The PDK used here is IHP SG13G2 with a modified .lib file: the timing, capacitance and power values were changed, while the .lef, .gds and wire RC files are unchanged. All results below are for the modified .lib, and differ from what the original PDK gives.

$ cat src/rtl/fetch_pc_unit_if.sv
// Instruction-memory request bus used by fetch_pc_unit.
// master issues req/addr; slave answers with rdata/ready.
interface fetch_pc_unit_if;
   logic        imem_req;
   logic [31:0] imem_addr;
   logic [31:0] imem_rdata;
   logic        imem_ready;

   modport master (
      output imem_req,
      output imem_addr,
      input  imem_rdata,
      input  imem_ready
   );

   modport slave (
      input  imem_req,
      input  imem_addr,
      output imem_rdata,
      output imem_ready
   );
endinterface

$ cat src/rtl/fetch_pc_unit.sv
// Fetch stage: PC register, imem req/ready fetch and next-PC select.
// Optional fetch watchdog enabled by defining FETCH_TIMEOUT_EN.
module fetch_pc_unit #(
   parameter logic [31:0] RESET_PC = 32'h0000_0000,
   parameter int unsigned TIMEOUT  = 16
) (
   input  logic            clk,
   input  logic            rst,
   input  logic            stall,
   fetch_pc_unit_if.master imem,
   input  logic            Jump,
   input  logic            Branch,
   input  logic            BranchNe,
   input  logic            zero,
   input  logic            jr_en,
   input  logic [31:0]     rs_data,
   output logic [31:0]     pc,
   output logic [31:0]     pc_plus4,
   output logic [31:0]     instr,
   output logic [5:0]      opcode,
   output logic            instr_valid,
   output logic            fetch_err
);

   typedef enum logic [1:0] {
      BOOT  = 2'd0,
      REQ   = 2'd1,
      VALID = 2'd2
   } state_e;

   state_e      state_q, state_d;
   logic [31:0] pc_q, pc_d;
   logic [31:0] instr_q, instr_d;
   logic [31:0] next_pc;
   logic [31:0] br_off;
   logic [31:0] seq_pc;
   logic        take_br;
   logic        timeout_hit;

   if (TIMEOUT < 2 || TIMEOUT > 255) begin : g_bad_timeout
      $error("fetch_pc_unit: TIMEOUT must be 2..255");
   end

   assign seq_pc  = pc_q + 32'd4;
   assign br_off  = {{14{instr_q[15]}}, instr_q[15:0], 2'b00};
   assign take_br = (Branch & zero) | (BranchNe & ~zero);

   // if/else chain keeps Branch/BranchNe out of the jump path entirely
   always_comb begin
      next_pc = seq_pc;
      if (jr_en) begin
         next_pc = rs_data & 32'hFFFF_FFFC;
      end else if (Jump) begin
         next_pc = {seq_pc[31:28], instr_q[25:0], 2'b00};
      end else if (take_br) begin
         next_pc = seq_pc + br_off;
      end
   end

`ifdef FETCH_TIMEOUT_EN
   logic [7:0] wait_q, wait_d;
   logic       err_q, err_d;

   assign timeout_hit = (state_q == REQ)
                      && !imem.imem_ready
                      && (wait_q == 8'(TIMEOUT - 1));

   // counter sits at zero outside REQ, so every REQ entry starts fresh
   always_comb begin
      wait_d = wait_q;
      err_d  = err_q;
      if (state_q != REQ) begin
         wait_d = 8'd0;
      end else if (!imem.imem_ready) begin
         wait_d = wait_q + 8'd1;
      end
      if (timeout_hit) begin
         err_d = 1'b1;
      end
   end

   always_ff @(posedge clk) begin
      if (rst) begin
         wait_q <= 8'd0;
         err_q  <= 1'b0;
      end else begin
         wait_q <= wait_d;
         err_q  <= err_d;
      end
   end

   assign fetch_err = err_q;
`else
   assign timeout_hit = 1'b0;
   assign fetch_err   = 1'b0;
`endif

   always_ff @(posedge clk) begin
      if (rst) begin
         state_q <= BOOT;
         pc_q    <= RESET_PC;
         instr_q <= 32'h0000_0000;
      end else begin
         state_q <= state_d;
         pc_q    <= pc_d;
         instr_q <= instr_d;
      end
   end

   always_comb begin
      state_d = state_q;
      pc_d    = pc_q;
      instr_d = instr_q;
      unique case (state_q)
         BOOT: begin
            state_d = REQ;
         end
         REQ: begin
            if (imem.imem_ready) begin
               instr_d = imem.imem_rdata;
               state_d = VALID;
            end else if (timeout_hit) begin
               instr_d = 32'h0000_0000;
               state_d = VALID;
            end
         end
         VALID: begin
            if (!stall) begin
               pc_d    = next_pc;
               state_d = REQ;
            end
         end
         default: begin
            state_d = BOOT;
         end
      endcase
   end

   always_comb begin
      imem.imem_req  = (state_q == REQ);
      imem.imem_addr = pc_q;
      instr_valid    = (state_q == VALID);
      pc             = pc_q;
      pc_plus4       = seq_pc;
      instr          = instr_q;
      opcode         = instr_q[31:26];
   end

endmodule
$ cat src/flat_wrapper.sv
// flat-port wrapper written by rule: the top's interface ports become plain ports
module fetch_pc_unit_flat 
#(
   parameter logic [31:0] RESET_PC = 32'h0000_0000,
   parameter int unsigned TIMEOUT  = 16
)
  (clk, rst, stall, Jump, Branch, BranchNe, zero, jr_en, rs_data, pc, pc_plus4, instr, opcode, instr_valid, fetch_err, imem_imem_req, imem_imem_addr, imem_imem_rdata, imem_imem_ready);
  fetch_pc_unit_if imem_i ();
  input  logic clk;
  input  logic rst;
  input  logic stall;
  input  logic Jump;
  input  logic Branch;
  input  logic BranchNe;
  input  logic zero;
  input  logic jr_en;
  input  logic [31:0] rs_data;
  output logic [31:0] pc;
  output logic [31:0] pc_plus4;
  output logic [31:0] instr;
  output logic [5:0] opcode;
  output logic instr_valid;
  output logic fetch_err;
  output wire logic [$bits(imem_i.imem_req)-1:0] imem_imem_req;
  output wire logic [$bits(imem_i.imem_addr)-1:0] imem_imem_addr;
  input wire logic [$bits(imem_i.imem_rdata)-1:0] imem_imem_rdata;
  input wire logic [$bits(imem_i.imem_ready)-1:0] imem_imem_ready;
  assign imem_imem_req = imem_i.imem_req;
  assign imem_imem_addr = imem_i.imem_addr;
  assign imem_i.imem_rdata = imem_imem_rdata;
  assign imem_i.imem_ready = imem_imem_ready;
  fetch_pc_unit #(.RESET_PC(RESET_PC), .TIMEOUT(TIMEOUT)) u_core (.clk(clk), .rst(rst), .stall(stall), .imem(imem_i), .Jump(Jump), .Branch(Branch), .BranchNe(BranchNe), .zero(zero), .jr_en(jr_en), .rs_data(rs_data), .pc(pc), .pc_plus4(pc_plus4), .instr(instr), .opcode(opcode), .instr_valid(instr_valid), .fetch_err(fetch_err));
endmodule
$ cat config.mk
export PLATFORM = ihp-sg13g2
export DESIGN_NAME = fetch_pc_unit_flat
export DESIGN_NICKNAME = d
export VERILOG_FILES = /design/src/rtl/fetch_pc_unit_if.sv /design/src/rtl/fetch_pc_unit.sv /design/src/flat_wrapper.sv
export SDC_FILE = /design/constraint.sdc
export NUM_CORES = 1
export LEC_CHECK = 0
export BUFFER_PORTS_ARGS = -buffer_cell sg13g2_buf_4
export CELL_PAD_IN_SITES_DETAIL_PLACEMENT = 1
export CELL_PAD_IN_SITES_GLOBAL_PLACEMENT = 1
export CORE_MARGIN = 25
export CORE_UTILIZATION = 44
export DETAILED_ROUTE_END_ITERATION = 10
export LIB_FILES = /design/modified/sg13g2_stdcell_typ_1p20V_25C.lib
export PLACE_DENSITY_LB_ADDON = 0.1
export SYNTH_ARGS = -nofsm -noshare
export SYNTH_HDL_FRONTEND = slang
export SYNTH_SLANG_ARGS = --single-unit
$ cat constraint.sdc
create_clock -name clk -period 4.4 [get_ports clk]
set_input_delay 0.66 -clock clk [delete_from_list [all_inputs] [get_ports clk]]
set_output_delay 0.66 -clock clk [all_outputs]
set_load 0.005 [all_outputs]
$ cat ihp-sg13g2_excerpts/config.mk
# Excerpt of ihp-sg13g2/config.mk
# A value set with ?= is a default, which the design's own settings replace.
export DONT_USE_CELLS += \
sg13g2_lgcp_1 \
sg13g2_sighold \
sg13g2_slgcp_1 \
sg13g2_dfrbp_2
export MIN_ROUTING_LAYER    ?= Metal2
export MAX_ROUTING_LAYER    ?= Metal5
$ cat ihp-sg13g2_excerpts/tech.lef
# Excerpt of ihp-sg13g2/lef/sg13g2_tech.lef
LAYER Metal2
  TYPE ROUTING ;
  DIRECTION VERTICAL ;
  PITCH 0.48 ;
  WIDTH 0.20 ;
END Metal2
LAYER Metal3
  TYPE ROUTING ;
  DIRECTION HORIZONTAL ;
  PITCH 0.42 ;
  WIDTH 0.20 ;
END Metal3
LAYER Metal4
  TYPE ROUTING ;
  DIRECTION VERTICAL ;
  PITCH 0.48 ;
  WIDTH 0.20 ;
END Metal4
LAYER Metal5
  TYPE ROUTING ;
  DIRECTION HORIZONTAL ;
  PITCH 0.42 ;
  WIDTH 0.20 ;
END Metal5
# Excerpt of ihp-sg13g2/lef/sg13g2_stdcell.lef
SITE CoreSite
  CLASS CORE ;
  SIZE 0.48 BY 3.78 ;
END CoreSite
$ cat ihp-sg13g2_excerpts/setRC.tcl
# Excerpt of ihp-sg13g2/setRC.tcl
# Resistance in kohm and capacitance in pF, per um of wire. Final timing uses extracted values instead.
set_layer_rc -layer Metal2 -resistance 2.53519E-03 -capacitance 1.69121E-04
set_layer_rc -layer Metal3 -resistance 1.54329E-03 -capacitance 1.82832E-04
set_layer_rc -layer Metal4 -resistance 6.31424E-04 -capacitance 1.66454E-04
set_layer_rc -layer Metal5 -resistance 6.84051E-04 -capacitance 8.57431E-05
set_wire_rc -signal -resistance 2.07259E-03 -capacitance 1.73072E-04
set_wire_rc -clock -resistance 2.48603E-03 -capacitance 1.44812E-04
$ cat ihp-sg13g2_excerpts/modified/cells.lib
/* modified .lib: these are not the original PDK's values */
/* Excerpt of the modified library that the flow read. It holds, for a selection of cell families,
   the type with the most instances after synthesis of run 1. It also covers part of the worst setup
   path after layout of run 1. Some of that path's arcs have their delay table, with only the index
   points near the path's slews and loads. Further tables are examples, with their first few index
   points only. Everything else is left out. */
/* /design/modified/sg13g2_stdcell_typ_1p20V_25C.lib (modified) */
library (sg13g2_stdcell_typ_1p20V_25C) {
  delay_model : table_lookup;
  capacitive_load_unit (1,pf);
  leakage_power_unit : "1pW";
  time_unit : "1ns";
  voltage_unit : "1V";
  input_threshold_pct_fall : 50;
  input_threshold_pct_rise : 50;
  nom_voltage : 1.2;
  output_threshold_pct_fall : 50;
  output_threshold_pct_rise : 50;
  slew_lower_threshold_pct_fall : 20;
  slew_lower_threshold_pct_rise : 20;
  slew_upper_threshold_pct_fall : 80;
  slew_upper_threshold_pct_rise : 80;
  power_lut_template (POWER_7x7ds1) {
    variable_1 : input_transition_time;
    variable_2 : total_output_net_capacitance;
  }
  lu_table_template (TIMING_DELAY_7x7ds1) {
    variable_1 : input_net_transition;
    variable_2 : total_output_net_capacitance;
  }
  power_lut_template (passive_POWER_7x1ds1) {
    variable_1 : input_transition_time;
  }
  cell (sg13g2_a21oi_1) {
    area : 9.072;
    cell_leakage_power : 246.126;
    pin (Y) {
      direction : "output";
      function : "!((A1*A2)+B1)";
      timing () {
        related_pin : "A1";
        timing_sense : negative_unate;
        timing_type : combinational;
        cell_rise (TIMING_DELAY_7x7ds1) {
          index_1 ("0.0186, 0.0966, 0.174");
          index_2 ("0.001, 0.0234");
          values ( \
            "0.0253315, 0.0964996", \
            "0.0392298, 0.114027", \
            "0.0468378, 0.128764" \
          );
        }
      }
    }
    pin (A1) {
      direction : "input";
      capacitance : 0.00346601;
    }
    pin (A2) {
      direction : "input";
      capacitance : 0.00350691;
    }
    pin (B1) {
      direction : "input";
      capacitance : 0.00331003;
    }
  }
  cell (sg13g2_and2_1) {
    area : 9.072;
    cell_leakage_power : 177.517;
    pin (X) {
      direction : "output";
      function : "(A*B)";
      timing () {
        related_pin : "A";
        timing_sense : positive_unate;
        timing_type : combinational;
        cell_rise (TIMING_DELAY_7x7ds1) {
          index_1 ("0.0186, 0.0966");
          index_2 ("0.001, 0.0234, 0.039");
          values ( \
            "0.0464082, 0.0945574, 0.125149", \
            "0.068941, 0.117772, 0.14831" \
          );
        }
      }
    }
    pin (A) {
      direction : "input";
      capacitance : 0.00305107;
    }
    pin (B) {
      direction : "input";
      capacitance : 0.00304334;
    }
  }
  cell (sg13g2_buf_1) {
    area : 7.2576;
    cell_leakage_power : 199.674;
    pin (X) {
      direction : "output";
      function : "A";
      internal_power () {
        related_pin : "A";
        rise_power (POWER_7x7ds1) {
          index_1 ("0.0186, 0.0966, 0.174");
          index_2 ("0.001, 0.0234");
          values ( \
            "0.00640015, 0.00685935", \
            "0.00609622, 0.0064726", \
            "0.00613876, 0.00641488" \
          );
        }
      }
    }
    pin (A) {
      direction : "input";
      capacitance : 0.0026029;
    }
  }
  cell (sg13g2_buf_4) {
    area : 14.5152;
    pin (X) {
      direction : "output";
      function : "A";
      timing () {
        related_pin : "A";
        timing_sense : positive_unate;
        timing_type : combinational;
        cell_rise (TIMING_DELAY_7x7ds1) {
          index_1 ("0.0186, 0.0966, 0.174");
          index_2 ("0.001, 0.0936");
          values ( \
            "0.0602333, 0.124501", \
            "0.0956777, 0.160951", \
            "0.120759, 0.188134" \
          );
        }
      }
    }
    pin (A) {
      direction : "input";
      capacitance : 0.00425747;
    }
  }
  cell (sg13g2_dfrbpq_1) {
    area : 48.9888;
    cell_leakage_power : 735.143;
    pin (Q) {
      direction : "output";
      function : "IQ";
      timing () {
        related_pin : "CLK";
        timing_sense : non_unate;
        timing_type : rising_edge;
        cell_rise (TIMING_DELAY_7x7ds1) {
          index_1 ("0.0186, 0.0966");
          index_2 ("0.0234, 0.039");
          values ( \
            "0.146227, 0.174816", \
            "0.171403, 0.200068" \
          );
        }
      }
    }
    pin (CLK) {
      direction : "input";
      capacitance : 0.00310204;
      internal_power () {
        rise_power (passive_POWER_7x1ds1) {
          index_1 ("0.0186, 0.0966, 0.174");
          values ( \
            "0.0128143, 0.0123662, 0.0123968" \
          );
        }
      }
    }
    pin (D) {
      direction : "input";
      capacitance : 0.00158997;
    }
    pin (RESET_B) {
      direction : "input";
      capacitance : 0.00569706;
    }
    ff (IQ,IQN) {
      clear : "RESET_B'";
      clocked_on : "CLK";
      next_state : "D";
    }
  }
  cell (sg13g2_inv_1) {
    area : 5.4432;
    cell_leakage_power : 87.5744;
    pin (Y) {
      direction : "output";
      function : "!(A)";
      timing () {
        related_pin : "A";
        timing_sense : negative_unate;
        timing_type : combinational;
        cell_rise (TIMING_DELAY_7x7ds1) {
          index_1 ("0.0186, 0.0966");
          index_2 ("0.001, 0.0234");
          values ( \
            "0.0115162, 0.0475423", \
            "0.0223067, 0.0713322" \
          );
        }
      }
    }
    pin (A) {
      direction : "input";
      capacitance : 0.00352696;
    }
  }
  cell (sg13g2_mux2_1) {
    area : 18.144;
    cell_leakage_power : 349.801;
    pin (X) {
      direction : "output";
      function : "(!S*A0)+(S*A1)";
      timing () {
        related_pin : "A0";
        timing_sense : positive_unate;
        timing_type : combinational;
        cell_rise (TIMING_DELAY_7x7ds1) {
          index_1 ("0.0186, 0.0966, 0.174");
          index_2 ("0.001, 0.0234");
          values ( \
            "0.0396589, 0.0751092", \
            "0.0574862, 0.0931036", \
            "0.0696176, 0.105683" \
          );
        }
      }
    }
    pin (A0) {
      direction : "input";
      capacitance : 0.00328105;
    }
    pin (A1) {
      direction : "input";
      capacitance : 0.00340384;
    }
    pin (S) {
      direction : "input";
      capacitance : 0.00595937;
    }
  }
  cell (sg13g2_nand2_1) {
    area : 7.2576;
    cell_leakage_power : 120.243;
    pin (Y) {
      direction : "output";
      function : "!(A*B)";
      timing () {
        related_pin : "B";
        timing_sense : negative_unate;
        timing_type : combinational;
        cell_fall (TIMING_DELAY_7x7ds1) {
          index_1 ("0.174, 0.3294");
          index_2 ("0.001, 0.0234");
          values ( \
            "0.0576975, 0.15316", \
            "0.0720198, 0.193117" \
          );
        }
      }
      internal_power () {
        related_pin : "B";
        rise_power (POWER_7x7ds1) {
          index_1 ("0.0186, 0.0966, 0.174");
          index_2 ("0.001, 0.0234, 0.039");
          values ( \
            "0.00161125, 0.00173311, 0.00171273", \
            "0.00148524, 0.00162067, 0.00162496", \
            "0.00158133, 0.00156973, 0.00160038" \
          );
        }
      }
    }
    pin (A) {
      direction : "input";
      capacitance : 0.00357855;
    }
    pin (B) {
      direction : "input";
      capacitance : 0.00369287;
    }
  }
  cell (sg13g2_nand4_1) {
    area : 10.8864;
    pin (Y) {
      direction : "output";
      function : "!(A*B*C*D)";
      timing () {
        related_pin : "D";
        timing_sense : negative_unate;
        timing_type : combinational;
        cell_fall (TIMING_DELAY_7x7ds1) {
          index_1 ("0.0186, 0.0966");
          index_2 ("0.039, 0.0648, 0.108");
          values ( \
            "0.299082, 0.456709, 0.720929", \
            "0.322058, 0.480322, 0.744422" \
          );
        }
      }
    }
    pin (A) {
      direction : "input";
      capacitance : 0.00356008;
    }
    pin (B) {
      direction : "input";
      capacitance : 0.00373282;
    }
    pin (C) {
      direction : "input";
      capacitance : 0.00375605;
    }
    pin (D) {
      direction : "input";
      capacitance : 0.00371918;
    }
  }
  cell (sg13g2_nor2_1) {
    area : 7.2576;
    cell_leakage_power : 173.31;
    pin (Y) {
      direction : "output";
      function : "!(A+B)";
    }
    pin (A) {
      direction : "input";
      capacitance : 0.00425695;
    }
    pin (B) {
      direction : "input";
      capacitance : 0.00408668;
    }
  }
  cell (sg13g2_nor4_2) {
    area : 21.7728;
    pin (Y) {
      direction : "output";
      function : "!(A+B+C+D)";
      timing () {
        related_pin : "B";
        timing_sense : negative_unate;
        timing_type : combinational;
        cell_rise (TIMING_DELAY_7x7ds1) {
          index_1 ("0.174, 0.3294, 0.6408");
          index_2 ("0.001, 0.0468");
          values ( \
            "0.111213, 0.321856", \
            "0.128276, 0.352055", \
            "0.148865, 0.405785" \
          );
        }
      }
    }
    pin (A) {
      direction : "input";
      capacitance : 0.00806243;
    }
    pin (B) {
      direction : "input";
      capacitance : 0.00800402;
    }
    pin (C) {
      direction : "input";
      capacitance : 0.00794088;
    }
    pin (D) {
      direction : "input";
      capacitance : 0.00774756;
    }
  }
  cell (sg13g2_o21ai_1) {
    area : 9.072;
    cell_leakage_power : 205.157;
    pin (Y) {
      direction : "output";
      function : "!((A1+A2)*B1)";
      timing () {
        related_pin : "A1";
        timing_sense : negative_unate;
        timing_type : combinational;
        cell_rise (TIMING_DELAY_7x7ds1) {
          index_1 ("0.0186, 0.0966, 0.174");
          index_2 ("0.001, 0.0234, 0.039");
          values ( \
            "0.0568153, 0.190083, 0.281336", \
            "0.0810461, 0.217627, 0.309121", \
            "0.0968014, 0.2412, 0.333029" \
          );
        }
      }
    }
    pin (A1) {
      direction : "input";
      capacitance : 0.00387728;
    }
    pin (A2) {
      direction : "input";
      capacitance : 0.00384169;
    }
    pin (B1) {
      direction : "input";
      capacitance : 0.00369107;
    }
  }
  cell (sg13g2_or2_1) {
    area : 9.072;
    cell_leakage_power : 267.705;
    pin (X) {
      direction : "output";
      function : "(A+B)";
      timing () {
        related_pin : "A";
        timing_sense : positive_unate;
        timing_type : combinational;
        cell_rise (TIMING_DELAY_7x7ds1) {
          index_1 ("0.0186, 0.0966");
          index_2 ("0.001, 0.0234, 0.039");
          values ( \
            "0.042275, 0.0917557, 0.124331", \
            "0.0701478, 0.120021, 0.152636" \
          );
        }
      }
    }
    pin (A) {
      direction : "input";
      capacitance : 0.00241938;
    }
    pin (B) {
      direction : "input";
      capacitance : 0.00225118;
    }
  }
  cell (sg13g2_tiehi) {
    area : 7.2576;
    cell_leakage_power : 107.422;
    pin (L_HI) {
      direction : "output";
      function : "1";
    }
  }
  cell (sg13g2_xnor2_1) {
    area : 14.5152;
    cell_leakage_power : 262.935;
    pin (Y) {
      direction : "output";
      function : "!(A^B)";
      timing () {
        related_pin : "B";
        timing_sense : non_unate;
        timing_type : combinational;
        cell_rise (TIMING_DELAY_7x7ds1) {
          index_1 ("0.0186, 0.0966, 0.174");
          index_2 ("0.001, 0.0234, 0.039");
          values ( \
            "0.0278126, 0.106324, 0.159437", \
            "0.0445091, 0.127572, 0.180856", \
            "0.0549804, 0.147793, 0.20165" \
          );
        }
      }
    }
    pin (A) {
      direction : "input";
      capacitance : 0.0062964;
    }
    pin (B) {
      direction : "input";
      capacitance : 0.00569891;
    }
  }
}
The following results are with the modified .lib, not the original.
Yosys cells after proc, flatten, opt, wreduce, memory -nomap -nowiden
Index checks and enable logic that the tools add are counted.
{"block": "word_totals", "elab_cells": 25, "register_bits": 66}
{"block": "classes", "muxes": 7, "bitwise": 5, "add_sub_neg": 2, "reduce_logical": 4, "eq_ne": 4}
{"cell": "$mux W32", "n": 4}
{"cell": "$add A32 B3 Y32 const B", "n": 1}
{"cell": "$add A32 B32 Y32", "n": 1}
{"cell": "$pmux W2 S3", "n": 1}
{"cell": "$reduce_and A2 Y1", "n": 3}
{"cell": "$mux W2", "n": 2}
{"cell": "$and A1 B1 Y1", "n": 2}
{"cell": "$eq A2 B1 Y1 const B", "n": 1}
{"cell": "$eq A2 B2 Y1 const B", "n": 1}
{"cell": "$logic_not A2 Y1", "n": 1}
{"cell": "$ne A2 B1 Y1 const B", "n": 1}
{"cell": "$ne A2 B2 Y1 const B", "n": 1}
{"cell": "$not A1 Y1", "n": 2}
{"cell": "$or A1 B1 Y1", "n": 1}

Depth between registers and ports, before layout
Gate-level depths: netlist of run 1.
{"block": "logic_depth", "depth_word": 6, "depth_mapped": 16}

Worst setup path after synthesis of run 1
No wires, ideal clock.
{"block": "synth_timing", "path_type": "register -> output", "from": "register u_core.pc_q[7], in the netlist u_core.imem.imem_addr[7]", "to": "output port pc_plus4[31]", "t_required_ns": 3.740, "arrival_ns": 1.085, "n_path_buf": 3, "stages_incl_launch_ff": 10, "slack_ns": 2.655, "cell_sequence": "dfrbpq_1 buf_4 nand4_1 buf_4 nor4_2 nand3_1 buf_2 nor4_2 nand3_1 xnor2_1"}
{"block": "synth_via", "elab_chain_len": 1}
{"element": "start: declaration", "line_no": "fetch_pc_unit.sv:32", "text": "logic [31:0] pc_q, pc_d;"}
{"element": "start signal: assignment", "line_no": "fetch_pc_unit.sv:105", "text": "pc_q <= pc_d;"}
{"element": "$add A32 B3 Y32", "line_no": "fetch_pc_unit.sv:44", "text": "assign seq_pc = pc_q + 32'd4;"}
{"element": "end: declaration", "line_no": "flat_wrapper.sv:19", "text": "output logic [31:0] pc_plus4;"}
Every way passes these cells.

Worst setup path after layout of run 1
{"block": "layout_timing", "from": "register u_core.pc_q[8], in the netlist u_core.imem.imem_addr[8]", "to": "output port pc_plus4[29]"}
The elaborated chain is that of the path after synthesis.

The excerpt's cells in the synthesized netlist of run 1
{"cell_type": "nand2_1", "n": 149, "area_um2": 1081.4}
{"cell_type": "buf_1", "n": 119, "area_um2": 863.7}
{"cell_type": "a21oi_1", "n": 89, "area_um2": 807.4}
{"cell_type": "nor2_1", "n": 86, "area_um2": 624.2}
{"cell_type": "o21ai_1", "n": 75, "area_um2": 680.4}
{"cell_type": "dfrbpq_1", "n": 64, "area_um2": 3135.3}
{"cell_type": "inv_1", "n": 49, "area_um2": 266.7}
{"cell_type": "xnor2_1", "n": 31, "area_um2": 450.0}
{"cell_type": "nand4_1", "n": 25, "area_um2": 272.2}
{"cell_type": "and2_1", "n": 20, "area_um2": 181.4}
{"cell_type": "mux2_1", "n": 19, "area_um2": 344.7}
{"cell_type": "or2_1", "n": 8, "area_um2": 72.6}
{"cell_type": "nor4_2", "n": 5, "area_um2": 108.9}
{"cell_type": "buf_4", "n": 3, "area_um2": 43.5}
{"cell_type": "tiehi", "n": 1, "area_um2": 7.3}
{"cell_type": "types not in the excerpt (22)", "n": 243, "area_um2": 2880.5}
{"cell_type": "total", "n": 986, "area_um2": 11820.0}

Worst setup path after layout of run 1, arc by arc
Loads are pin plus wire capacitance. Wire resistance can move a delay away from a plain table lookup.
{"block": "layout_path_start", "path_type": "register -> output", "launch_clk_at_ns": 0.2636}
{"cell_type": "dfrbpq_1", "arc": "CLK->Q", "edges": "rise->rise", "input_wire_delay_ns": 0.0000, "in_slew_ns": 0.0245, "output_load_pF": 0.0337, "arc_delay_ns": 0.1668}
{"cell_type": "nand4_1", "arc": "D->Y", "edges": "rise->fall", "input_wire_delay_ns": 0.0004, "in_slew_ns": 0.0938, "output_load_pF": 0.0566, "arc_delay_ns": 0.4279}
{"cell_type": "nor4_2", "arc": "B->Y", "edges": "fall->rise", "input_wire_delay_ns": 0.0017, "in_slew_ns": 0.4897, "output_load_pF": 0.0461, "arc_delay_ns": 0.3747}
{"cell_type": "nand3_1", "arc": "B->Y", "edges": "rise->fall", "input_wire_delay_ns": 0.0017, "in_slew_ns": 0.3445, "output_load_pF": 0.0394, "arc_delay_ns": 0.3258}
{"cell_type": "nor4_2", "arc": "B->Y", "edges": "fall->rise", "input_wire_delay_ns": 0.0009, "in_slew_ns": 0.2803, "output_load_pF": 0.0361, "arc_delay_ns": 0.2910}
{"cell_type": "nand2_1", "arc": "B->Y", "edges": "rise->fall", "input_wire_delay_ns": 0.0007, "in_slew_ns": 0.2695, "output_load_pF": 0.0065, "arc_delay_ns": 0.0936}
{"cell_type": "xnor2_1", "arc": "B->Y", "edges": "fall->rise", "input_wire_delay_ns": 0.0000, "in_slew_ns": 0.0594, "output_load_pF": 0.0296, "arc_delay_ns": 0.1383}
{"cell_type": "buf_4", "arc": "A->X", "edges": "rise->rise", "input_wire_delay_ns": 0.0002, "in_slew_ns": 0.1563, "output_load_pF": 0.0084, "arc_delay_ns": 0.1204}
{"block": "layout_capture", "arrival_ns": 2.2079, "t_required_ns": 3.7400, "slack_ns": 1.5321}

The following results are with the modified .lib, not the original.
==> results of run 1 <==
==> area by class of cell <==
cell class / count / area, µm²
timing repair buffer: 284 / 3513
clock buffer: 17 / 749.3
tie: 71 / 515.3
sequential: 64 / 3135
fill: 1914 / 10490
inverter: 51 / 281.2
multi-input combinational: 732 / 7230
==> synth_stat cells (all sizes together), types with 6 or more instances <==
cell type / n / area, µm²
or2: 8 / 72.58
dfrbpq: 64 / 3135
a221oi: 21 / 304.8
nor3: 41 / 379.2
buf: 137 / 1159
and3: 11 / 139.7
a21oi: 92 / 851.0
and4: 6 / 87.09
xnor2: 31 / 450.0
nor2: 87 / 635.0
a22oi: 21 / 227.8
and2: 20 / 181.4
a21o: 19 / 241.3
or3: 6 / 76.20
o21ai: 75 / 680.4
nand4: 25 / 272.2
inv: 51 / 281.2
nand2b: 17 / 154.2
nand3: 33 / 299.4
nor4: 22 / 293.9
nor2b: 9 / 81.65
xor2: 6 / 87.09
nand2: 149 / 1081
mux2: 19 / 344.7
==> path summary, 6_finish.rpt <==
check | end | slack [ns]
worst max-delay path | pc_plus4[29] | 1.53
worst min-delay path | u_core.instr[8] | 0.20
worst max register to register | u_core.imem.imem_addr[31] | 1.94
worst min register to register | u_core.instr[8] | 0.20
==> power by group through the flow <==
stage | combinational, W | sequential [W] | clock [W]
after CTS | 0.000243 | 0.000964 | 0.000862
after floorplan | 0.000129 | 0.000960 | 0
after global routing | 0.000267 | 0.000966 | 0.000890
final | 0.000244 | 0.000964 | 0.000855
after global placement | 0.000236 | 0.000970 | 0
after detailed placement | 0.000241 | 0.000970 | 0
==> worst max-delay path: cells and delay by family (launching register included) <==
kind          cells  cell delay (ns)
buf+inv           1             0.12
simple gates      5             1.51
flops             1             0.17
xor+xnor          1             0.14
==> registers in the layout (all words and copies together) (netlist names) <==
| register | flops |
|---|---|
| u_core.imem.imem_addr | 30 |
| u_core.state_q | 2 |
| u_core.instr | 32 |
==> logic make-up after synthesis <==
group / share of synthesized area
XOR/XNOR: 0.04544
AND/OR/NAND/NOR: 0.3291
flip-flops: 0.2653
multiplexers: 0.04206
AO/OA/AOI/OAI: 0.1950
buffers and inverters: 0.1219
other: 0.001228
==> layer usage <==
metal	track usage	wire length (µm)
Metal4	0.001061	1156
Metal5	0	17
Metal3	0.1933	18860
Metal2	0.2605	18660
==> layout by cell type (no fill, tap or decap), drive strengths merged, types with 7 or more instances in the layout <==
cell type / n
a221oi: 21
nor2b: 9
nand4: 25
or2: 8
nor4: 22
a22oi: 21
nor3: 41
buf: 301
dfrbpq: 64
a21oi: 92
nor2: 87
nand3: 33
o21ai: 75
tielo: 7
tiehi: 64
inv: 51
and2: 20
xnor2: 31
mux2: 19
nand2b: 17
and3: 11
a21o: 19
nand2: 149
==> stage by stage <==
stage	instance area (µm²)	hold WS [ns]
5_1_grt	15420	0.2184
3_3_place_gp	14670	0.1932
6_report	15420	0.2012
3_5_place_dp	14670	0.1986
2_1_floorplan	12320	0.1881
4_1_cts	15420	0.2051
==> key figures, run 1 <==
STA
  • Final period util: 0.6518
  • Final hold vios: 0
  • Clock period minus worst slack: 2.868 ns
  • Unrepaired setup endpoints after global routing: false
  • Max Freq: approximately 0.35 GHz
  • Final worst slack: 1.532 ns
  • Pins over their fanout limit: 1
  • Fin Clk Skew: 0.005252 ns
  • Slew HR: 0.8047
  • Final setup TNS: 0 ns
  • Worst Tran Pin Value: 0.4897 ns
  • Final Max Slew Viols: 0
  • Final setup fails: 0

Setup path
  • Worst r2r path cells: 11
  • Most used cell, CP: nor4_2
  • Worst-path fanout max: 7
  • R2R Path Start: u_core.imem.imem_addr[8]
  • Kind of critical path: reg -> out
  • Slowest Stage Delay on Critical Path: 0.43 ns
  • Critical Path, Cell by Cell: nand4_1, nor4_2, nand3_1, nor4_2, nand2_1, xnor2_1, buf_4
  • Critical path origin: u_core.imem.imem_addr[8]
  • Critical Path Sink Type: output port
  • Startpoint class of the critical path: register
  • Critical path required time: 3.74 ns
  • Slowest cell on the critical path: nand4_1
  • Crit path DAT: approximately 2.2 ns

Drt
  • First DRT Iteration DRCs: 520
  • Post-Route WL: 38700 µm
  • Vias per cell: 6.183
  • Drt drc: 0
  • TritonRoute pass-1 iters: 5
  • Routed wire length per instance: approximately 32 µm
  • Total number of vias: 7537
  • Antenna-violating nets left: 0

Logic synthesis
  • Ys Warns: 1
  • Seq cells post-synth: 64
  • Mapped Area: 0.01182 mm²
  • Avg Synthesized Cell Area: 11.99 µm²
  • Gate Count Post-Synth: approximately 990
  • Register area share after synthesis: 0.2653
  • Primary FF master, synth: dfrbpq_1
  • Cell variety after synth: 37

Pwr
  • Power share of the sequential group: 0.467
  • Cell Int Power: roughly 0.0017 W
  • Total power: 0.002063 W
  • Pwr/cell area: between 100 and 150 mW/mm²
  • Maximum vdd drop: 6.200 mV
  • Net switching fraction of the power: 0.1954
  • Leakage: 1133 nW
  • Clock Power Share: 0.414
  • Logic pwr share: 0.118
  • Switching pwr: ~0.0004 W

Hold path
  • Worst hold stages: 2
  • Hold crit path type: reg -> reg
  • Hold Crit Start: u_core.instr[8]

Global routing
  • Total GRT Usage: 0.1120
  • First-pass GRT wire length: between 50000 and 60000 µm
  • Vias in the first global route: 7762
  • Grt ovf: 0
  • Largest net degree at the start of global routing: 17
  • Antenna violations before repair: 0

Die
  • # rows: 42
  • Core ar.: 0.02591 mm²
  • I/O Pins: 210
  • Tap Cells: 0
  • Full die area: about 0.046 mm²
  • Chip Height: ~210 µm
  • Die width: 213.9 µm
  • Starting Density: 0.4562

Clock tree
  • Cts-stage hold buffer count: 0
  • Clock transition at the registers of the reported paths: 0.02 ns
  • Num CTS Buffers: 17
  • Post-CTS sizing: 0
  • # H-tree levels: 4
  • CTS tree: built
  • Sink Count: 64
  • Max clock buf depth: 2
  • Worst-skew pair later-pin latency: 0.27 ns
  • Clock root buffer: buf_8
  • Post-CTS Setup Bufs: 0

Cells and area
  • Fraction of layout instances using a drive strength above 1: 0.1879
  • Fin util: 0.5953
  • Non-filler cells, final: 1219
  • Final net count: ~1300
  • Antenna diodes: 0
  • Layout area overhead: 30.48%

Run status
  • Failing checks: max-fanout violations
  • Status: finished with violations

Placement
  • GP Congestion: 0.5660
  • Post-DP HPWL: 31860 µm
  • IO Port Bufs: 200
  • Placed cell count: 1202
  • Place WS: 1.824 ns

Flow run
  • Max-Cap Viols: 0
(Power assumes the default switching activity.)
==> inputs of run 2 (changes only) <==
--- a/config.mk
+++ b/config.mk
@@ -5,11 +5,12 @@
 export SDC_FILE = /design/constraint.sdc
 export NUM_CORES = 1
 export LEC_CHECK = 0
+export ABC_AREA = 1
 export BUFFER_PORTS_ARGS = -buffer_cell sg13g2_buf_4
 export CELL_PAD_IN_SITES_DETAIL_PLACEMENT = 1
 export CELL_PAD_IN_SITES_GLOBAL_PLACEMENT = 1
 export CORE_MARGIN = 25
-export CORE_UTILIZATION = 44
+export CORE_UTILIZATION = 35
 export DETAILED_ROUTE_END_ITERATION = 10
 export LIB_FILES = /design/modified/sg13g2_stdcell_typ_1p20V_25C.lib
 export PLACE_DENSITY_LB_ADDON = 0.1
==> constraint.sdc (replaced) <==
create_clock -name clk -period 2.4 [get_ports clk]
set_input_delay 0.36 -clock clk [delete_from_list [all_inputs] [get_ports clk]]
set_output_delay 0.36 -clock clk [all_outputs]
set_load 0.005 [all_outputs]
The following results are with the modified .lib, not the original.
==> run 2 against run 1 <==
The flow finishes with violations (max-fanout violations, negative setup slack). Final area shrank 7.1%. Sequential power rose by 87%. Power up 86%. Non-clock buffer count up 69. Worst hold slack better by 0.019 ns. Final cell count is 5.9% lower. Combinational power up 100%.
==> key figures, run 2 <==
Run status
  • Status: finished with violations (unchanged)
  • Failing checks: max-fanout violations, negative setup slack (was max-fanout violations)

Logic synthesis
  • Seq cells post-synth: 64 (unchanged)
  • Avg Synthesized Cell Area: 12.14 µm² (was 11.99 µm²)
  • Gate Count Post-Synth: 786 (was 986)
  • Main area contributors after synthesis: dfrbpq_1 33%, nor2_1 11%, xnor2_1 10% (was dfrbpq_1 27%, nand2_1 9.1%, buf_1 7.3%)
  • Register area share after synthesis: 0.3287 (was 0.2653)
  • Primary FF master, synth: dfrbpq_1 (unchanged)
  • Yosys top cell by area: dfrbpq_1 (unchanged)
  • Cell variety after synth: 30 (was 37)
  • Ys Warns: 1 (unchanged)
  • Most common cell in the netlist: nor2_1 (was nand2_1)
  • Mapped Area: 0.009540 mm² (was 0.01182 mm²)
  • Top-area cell type share of the netlist area: 0.3287 (was 0.2653)
  • Most frequent cells after synthesis: 149 x nor2_1, 111 x inv_1, 94 x a21oi_1 (was 149 x nand2_1, 119 x buf_1, 89 x a21oi_1)

Drt
  • Length of routed Metal4 wiring: 766 µm (was 1156 µm)
  • Drt drc: 0 (unchanged)
  • Antenna-violating nets left: 0 (unchanged)
  • Metal2 wire length: 15990 µm (was 18660 µm)
  • Total number of vias: 5928 (was 7537)
  • Post-Route WL: 30950 µm (was 38700 µm)
  • Routed wire length per instance: 26.98 µm (was 31.74 µm)
  • Vias per cell: 5.168 (was 6.183)
  • First DRT Iteration DRCs: 284 (was 520)
  • Metal3 WL: 14190 µm (was 18860 µm)
  • TritonRoute pass-1 iters: 4 (was 5)

Die
  • Core ar.: 0.02676 mm² (was 0.02591 mm²)
  • # rows: 43 (was 42)
  • Chip Height: 215.1 µm (was 213.9 µm)
  • Starting Density: 0.3565 (was 0.4562)
  • Die width: 215.1 µm (was 213.9 µm)
  • Tap Cells: 0 (unchanged)
  • Full die area: 0.04627 mm² (was 0.04576 mm²)
  • I/O Pins: 210 (unchanged)

Clock tree
  • Clock transition at the registers of the reported paths: 0.02 ns (about the same)
  • Num CTS Buffers: 17 (unchanged)
  • Worst-skew pair later-pin latency: 0.26 ns (was 0.27 ns)
  • Clock root buffer: buf_8 (unchanged)
  • Max clock buf depth: 2 (unchanged)
  • CTS tree: built (unchanged)
  • Cts-stage hold buffer count: 0 (unchanged)
  • Sink Count: 64 (unchanged)
  • # H-tree levels: 4 (unchanged)

Setup path
  • Crit path DAT: 2.12 ns (was 2.21 ns)
  • R2R Path Start: u_core.imem.imem_addr[4] (was u_core.imem.imem_addr[8])
  • Worst r2r dst: u_core.imem.imem_addr[30] (was u_core.imem.imem_addr[31])
  • Critical Path Sink Type: output port (unchanged)
  • Startpoint class of the critical path: register (unchanged)
  • Kind of critical path: reg -> out (unchanged)
  • Worst-path fanout max: 2 (was 7)
  • Reg2Reg Setup Slack: 0.02 ns (was 1.94 ns)
  • Critical path required time: 2.04 ns (was 3.74 ns)
  • Worst r2r path cells: 34 (was 11)

Cells and area
  • FILL cells: 2015 (was 1914)
  • Largest register FFs: 32 (unchanged)
  • Final net count: 1222 (was 1294)
  • Antenna diodes: 0 (unchanged)
  • Most frequent cells in the layout: 201 x buf_4, 143 x nor2_1, 130 x buf_1 (was 200 x buf_4, 149 x nand2_1, 89 x a21oi_1)
  • Layout area overhead: 50.21% (was 30.48%)
  • FF/Latch Area: 0.003139 mm² (was 0.003135 mm²)
  • Fraction of layout instances using a drive strength above 1: 0.2607 (was 0.1879)
  • Multi-input gate area: 0.005193 mm² (was 0.007230 mm²)
  • Commonest non-fill, non-tap cell in the layout: buf_4 (unchanged)

Hold path
  • Worst hold stages: 2 (unchanged)
  • Hold crit path type: reg -> reg (unchanged)
  • Hold Crit Start: u_core.imem.imem_addr[15] (was u_core.instr[8])
  • Hold endpoint: u_core.imem.imem_addr[15] (was u_core.instr[8])

Global routing
  • Total GRT Usage: 0.08916 (was 0.1120)
  • First-pass GRT wire length: 45920 µm (was 57690 µm)
  • Vias in the first global route: 6410 (was 7762)
  • Antenna violations before repair: 0 (unchanged)
  • Largest net degree at the start of global routing: 17 (unchanged)
  • Grt ovf: 0 (unchanged)

STA
  • Final Max Slew Viols: 0 (unchanged)
  • Fin Clk Skew: 0.004157 ns (was 0.005252 ns)
  • Pins over their fanout limit: 1 (unchanged)
  • Worst Tran Pin Value: 0.3384 ns (was 0.4897 ns)
  • Max Freq: 0.4030 GHz
  • Slew HR: 0.8650 (was 0.8047)
  • Final worst slack: -0.08141 ns (was 1.532 ns)
  • Unrepaired setup endpoints after global routing: true (was false)
  • Final hold vios: 0 (unchanged)
  • Final period util: 1.034
  • Final setup fails: 4 (was 0)
  • Final setup TNS: -0.1944 ns (was 0 ns)
  • Clock period minus worst slack: 2.481 ns

Placement
  • Post-DP HPWL: 24950 µm (was 31860 µm)
  • IO Port Bufs: 200 (unchanged)
  • GP Congestion: 0.5555 (was 0.5660)

Flow run
  • Max-Cap Viols: 0 (unchanged)

Pwr
  • Maximum vdd drop: 10.62 mV (was 6.200 mV)
  • Leakage: 1374 nW (was 1133 nW)
  • Switching pwr: 0.0007519 W (was 0.0004031 W)
  • Clock Power Share: 0.405 (was 0.414)
  • Logic pwr share: 0.128 (was 0.118)
  • Pwr/cell area: 268.4 mW/mm² (was 133.7 mW/mm²)
  • Net switching fraction of the power: 0.1955 (was 0.1954)
  • Power share of the sequential group: 0.467 (about the same)
  • Total power: 0.003846 W (was 0.002063 W)
  • Cell Int Power: 0.003093 W (was 0.001658 W)
[run 2: changes by cell type in the layout (fill, tap and decap cells not counted), moves of 21 or more]
cell,before,now
buf_1,84,130
inv_1,49,109
nand2_1,149,33
nand3_1,33,9
nand4_1,25,4
nor2_1,86,143
o21ai_1,75,28
xnor2_1,31,68
[run 2: worst max-delay path by stage]
stage	slack (ns)	from	end	depth (start not counted)
global route	-0.29	u_core.imem.imem_addr[4]	pc_plus4[30]	25
global placement	0.02	u_core.imem.imem_addr[4]	pc_plus4[31]	24
finish	-0.08	u_core.imem.imem_addr[4]	pc_plus4[30]	25
detailed placement	-0.05	u_core.imem.imem_addr[4]	pc_plus4[31]	24
floorplan	0.17	u_core.imem.imem_addr[2]	pc_plus4[31]	24
CTS	-0.17	u_core.imem.imem_addr[2]	pc_plus4[31]	26
[run 2: per-layer routing]
layer   part of all wire  vias up  track usage
Metal5                 0        -            0
Metal4             0.025        0    0.0007660
Metal3              0.46       85       0.1476
Metal2              0.52     2659       0.2153
Metal1                 -     3184            -
[run 2: cell families (layout without fill, tap and decap cells)]
kind of cell | after synthesis | after routing | share of synthesized area
simple gates | 294 | 294 | 0.2503
buf+inv | 194 | 486 | 0.1390
compound gates | 160 | 160 | 0.1710
xor+xnor | 72 | 72 | 0.1096
flops | 64 | 64 | 0.3287
other cells | 2 | 71 | 0.001522
[run 2: stage by stage]
step           setup slack [ns]  cells  instance area, µm²  hold slack, ns  utilization
2_1_floorplan            0.1740    855               10040          0.1976            -
3_3_place_gp            0.01655   1039               12710          0.2129       0.4749
3_5_place_dp           -0.05287   1039               12710          0.2172       0.4749
4_1_cts                 -0.1686   1128               14080          0.1966       0.5262
5_1_grt                 -0.2859   1147               14330          0.1988       0.5355
6_report               -0.08141   1147               14330          0.2207       0.5355
[run 2: area by class of cell]
| type | instances | share of cell area |
|---|---|---|
| repair buffers | 353 | 0.2854 |
| multi-input cells | 526 | 0.3624 |
| tie cells | 71 | 0.03596 |
| inverters | 116 | 0.04495 |
| flip-flops and latches | 64 | 0.2190 |
| clock buffers | 17 | 0.05229 |
[run 2: power groups by stage]
stage	clock [W]	sequential [W]	combinational [W]
after floorplan	0	0.00179	0.000241
after global placement	0	0.00181	0.000460
after detailed placement	0	0.00181	0.000465
after CTS	0.00159	0.00180	0.000479
after global routing	0.00164	0.00180	0.000543
final	0.00156	0.00180	0.000492
[run 2: repair_timing]
action	4_1_cts	5_1_grt
resized for setup	22	34
endpoints found under the setup margin	10	23
setup buffers	76	52
pin swaps	33	43
cloned	0	0
[run 2: worst max-delay path: stages, from the launching register on]
cell and delay (ns):
dfrbpq_1 0.12, nand3_1 0.13, nor2_2 0.06, nand4_1 0.09, buf_2 0.10, nor3_2 0.08, nand4_1 0.09, buf_4 0.09
nor3_2 0.07, nand3_1 0.13, nor2_2 0.08, nand2_2 0.06, nor2_2 0.06, nand2_2 0.05, nor2_2 0.06, nand2_2 0.05
nor2_2 0.05, inv_2 0.02, nor2_2 0.05, inv_2 0.02, nor3_2 0.08, nand2_2 0.06, nor2_2 0.06, buf_2 0.07
xnor2_1 0.05, buf_4 0.08
==> inputs of run 3 (changes only) <==
--- a/config.mk
+++ b/config.mk
@@ -6,12 +6,12 @@
 export NUM_CORES = 1
 export LEC_CHECK = 0
 export ABC_AREA = 1
-export BUFFER_PORTS_ARGS = -buffer_cell sg13g2_buf_4
 export CELL_PAD_IN_SITES_DETAIL_PLACEMENT = 1
 export CELL_PAD_IN_SITES_GLOBAL_PLACEMENT = 1
 export CORE_MARGIN = 25
-export CORE_UTILIZATION = 35
+export CORE_UTILIZATION = 42
 export DETAILED_ROUTE_END_ITERATION = 10
+export DONT_BUFFER_PORTS = 1
 export LIB_FILES = /design/modified/sg13g2_stdcell_typ_1p20V_25C.lib
 export PLACE_DENSITY_LB_ADDON = 0.1
 export SYNTH_ARGS = -nofsm -noshare
The following results are with the modified .lib, not the original.
==> run 3 against run 2 <==
Final cell count is 15% lower. The flow still finishes with violations (max-fanout violations, negative setup slack). Flip-flop and latch count stayed put. Power is 4.6% lower. Global-route usage is 0.98 points higher. Sequential share of layout area is 5.0 points higher. Utilization is 0.98 points lower. Combinational power is 36% lower. Largest power group unchanged. Register-to-register slack better by 0.03 ns.
==> key figures, run 3 (same netlist as run 2, synthesis figures left out) <==
Hold path
  • Hold crit path type: in -> reg (was reg -> reg)
  • Hold Crit Start: rst (was u_core.imem.imem_addr[15])

Clock tree
  • Max clock buf depth: 2 (unchanged)
  • Num CTS Buffers: 17 (unchanged)
  • Clock transition at the registers of the reported paths: 0.02 ns (about the same)
  • # H-tree levels: 4 (unchanged)
  • Worst-skew pair later-pin latency: 0.26 ns (about the same)
  • Clock root buffer: buf_8 (unchanged)
  • CTS tree: built (unchanged)
  • Sink Count: 64 (unchanged)

Drt
  • TritonRoute pass-1 iters: 5 (was 4)
  • Drt drc: 0 (unchanged)
  • Total number of vias: 5698 (was 5928)
  • Vias per cell: 5.850 (was 5.168)
  • First DRT Iteration DRCs: 361 (was 284)
  • Post-Route WL: 29840 µm (was 30950 µm)
  • Routed wire length per instance: 30.64 µm (was 26.98 µm)
  • Antenna-violating nets left: 0 (unchanged)

Placement
  • IO Port Bufs: 0 (was 200)
  • Post-DP HPWL: 22510 µm (was 24950 µm)
  • Place WS: -0.04213 ns (was -0.05287 ns)
  • GP Congestion: 0.5588 (was 0.5555)

Die
  • Core ar.: 0.02215 mm² (was 0.02676 mm²)
  • Starting Density: 0.4307 (was 0.3565)
  • Die width: 200.7 µm (was 215.1 µm)
  • Tap Cells: 0 (unchanged)
  • I/O Pins: 210 (unchanged)
  • Chip Height: 200.7 µm (was 215.1 µm)
  • Full die area: 0.04029 mm² (was 0.04627 mm²)
  • # rows: 39 (was 43)

Setup path
  • Critical path required time: 2.04 ns (about the same)
  • R2R Path Start: u_core.imem.imem_addr[4] (unchanged)
  • Worst-path fanout max: 2 (unchanged)
  • Critical Path Sink Type: output port (unchanged)
  • Critical path origin: u_core.imem.imem_addr[4] (unchanged)
  • Kind of critical path: reg -> out (unchanged)
  • Startpoint class of the critical path: register (unchanged)
  • Crit path DAT: 2.07 ns (was 2.12 ns)

Flow run
  • Max-Cap Viols: 0 (unchanged)

Cells and area
  • FILL cells: 1700 (was 2015)
  • Most frequent cells in the layout: 162 x buf_1, 141 x nor2_1, 108 x inv_1 (was 201 x buf_4, 143 x nor2_1, 130 x buf_1)
  • Antenna diodes: 0 (unchanged)
  • Fraction of layout instances using a drive strength above 1: 0.1057 (was 0.2607)
  • Largest register FFs: 32 (unchanged)
  • Final net count: 1049 (was 1222)
  • Commonest non-fill, non-tap cell in the layout: buf_1 (was buf_4)
  • Layout area overhead: 22.04% (was 50.21%)

Global routing
  • Vias in the first global route: 5831 (was 6410)
  • Largest net degree at the start of global routing: 65 (was 17)
  • Grt ovf: 0 (unchanged)
  • Antenna violations before repair: 0 (unchanged)
  • Total GRT Usage: 0.09895 (was 0.08916)
  • First-pass GRT wire length: 43480 µm (was 45920 µm)

STA
  • Final worst slack: -0.03309 ns (was -0.08141 ns)
  • Max Freq: 0.4110 GHz (was 0.4030 GHz)
  • Pins over their fanout limit: 1 (unchanged)
  • Unrepaired setup endpoints after global routing: true (unchanged)
  • Clock period minus worst slack: 2.433 ns (was 2.481 ns)
  • Final hold vios: 0 (unchanged)
  • Worst Tran Pin Value: 0.3944 ns (was 0.3384 ns)
  • Final period util: 1.014 (was 1.034)
  • Slew HR: 0.8427 (was 0.8650)
  • Final setup fails: 4 (unchanged)
  • Final Max Slew Viols: 0 (unchanged)
  • Fin Clk Skew: 0.003132 ns (was 0.004157 ns)

Pwr
  • Total power: 0.003668 W (was 0.003846 W)
  • Maximum vdd drop: 6.140 mV (was 10.62 mV)
  • Pwr/cell area: 315.1 mW/mm² (was 268.4 mW/mm²)
  • Leakage: 1088 nW (was 1374 nW)

Run status
  • Failing checks: max-fanout violations, negative setup slack (unchanged)
  • Status: finished with violations (unchanged)
run 3: changes by cell type in the layout (fill, tap and decap cells not counted), sizes merged:
cell | before | now
buf | 370 | 197
run 3: metal layers:
metal | GRT usage | vias up | wire [µm]
Metal1 | - | 2834 | -
Metal2 | 0.2502 | 2681 | 15720
Metal3 | 0.1538 | 183 | 12930
Metal4 | 0.002668 | 0 | 1191
Metal5 | 0 | - | 0
run 3: through the flow:
stage	cells	hold slack [ns]	util	area [µm²]	TNS, ns
3_3_place_gp	836	0.2208	0.4417	9783	0
3_5_place_dp	836	0.2240	0.4417	9783	-0.09206
4_1_cts	963	0.1355	0.5164	11440	-0.5964
5_1_grt	974	0.1323	0.5257	11640	-2.114
6_report	974	0.1368	0.5257	11640	-0.06645
2_1_floorplan	855	0.1976	-	10040	0
run 3: worst paths after layout:
path                          endpoint  slack, ns  cells past startpoint
max                       pc_plus4[29]      -0.03                     25
min                  u_core.state_q[1]       0.14                      1
max reg2reg   u_core.imem.imem_addr[9]       0.05                     33
min reg2reg  u_core.imem.imem_addr[25]       0.22                      2
run 3: report_power, final:
group	total [W]	switching, W	internal (W)
Combinational	0.000313	0.000218	0.0000944
Clock	0.00155	0.000437	0.00111
Sequential	0.00180	0.0000510	0.00175
Total	0.00367	0.000706	0.00296
run 3: cell type report:
type / count / area (µm²) / area share
clock buffer: 17 / 749.3 / 0.06436
tie: 71 / 515.3 / 0.04426
multi-input combinational: 526 / 5231 / 0.4493
sequential: 64 / 3137 / 0.2694
inverter: 116 / 645.9 / 0.05548
timing repair buffer: 180 / 1364 / 0.1172
run 3: what timing repair did:
item                                   in CTS  in global routing
endpoints found under the hold margin       0                  0
setup endpoints to repair                  11                 26
gates resized for setup                    24                 35
hold buffers                                0                  0
pin swaps                                  26                 36
setup buffers                             115                 45
run 3: worst max-delay path, cell delays in order (launching register included):
cell and delay, ns:
dfrbpq_1 0.12, nand3_1 0.09, buf_2 0.09, nor2_2 0.04, nand4_1 0.09, buf_2 0.10
nor3_2 0.06, nand4_1 0.07, buf_2 0.09, nor3_2 0.08, nand3_1 0.14, nor2_2 0.08
nand2_2 0.05, nor2_2 0.06, nand2_2 0.05, nor2_2 0.06, nand2_2 0.05, nor2_2 0.05
inv_2 0.02, nor2_2 0.05, inv_2 0.02, nor3_2 0.08, nand2_2 0.06, buf_1 0.07
xnor2_1 0.06, buf_2 0.08
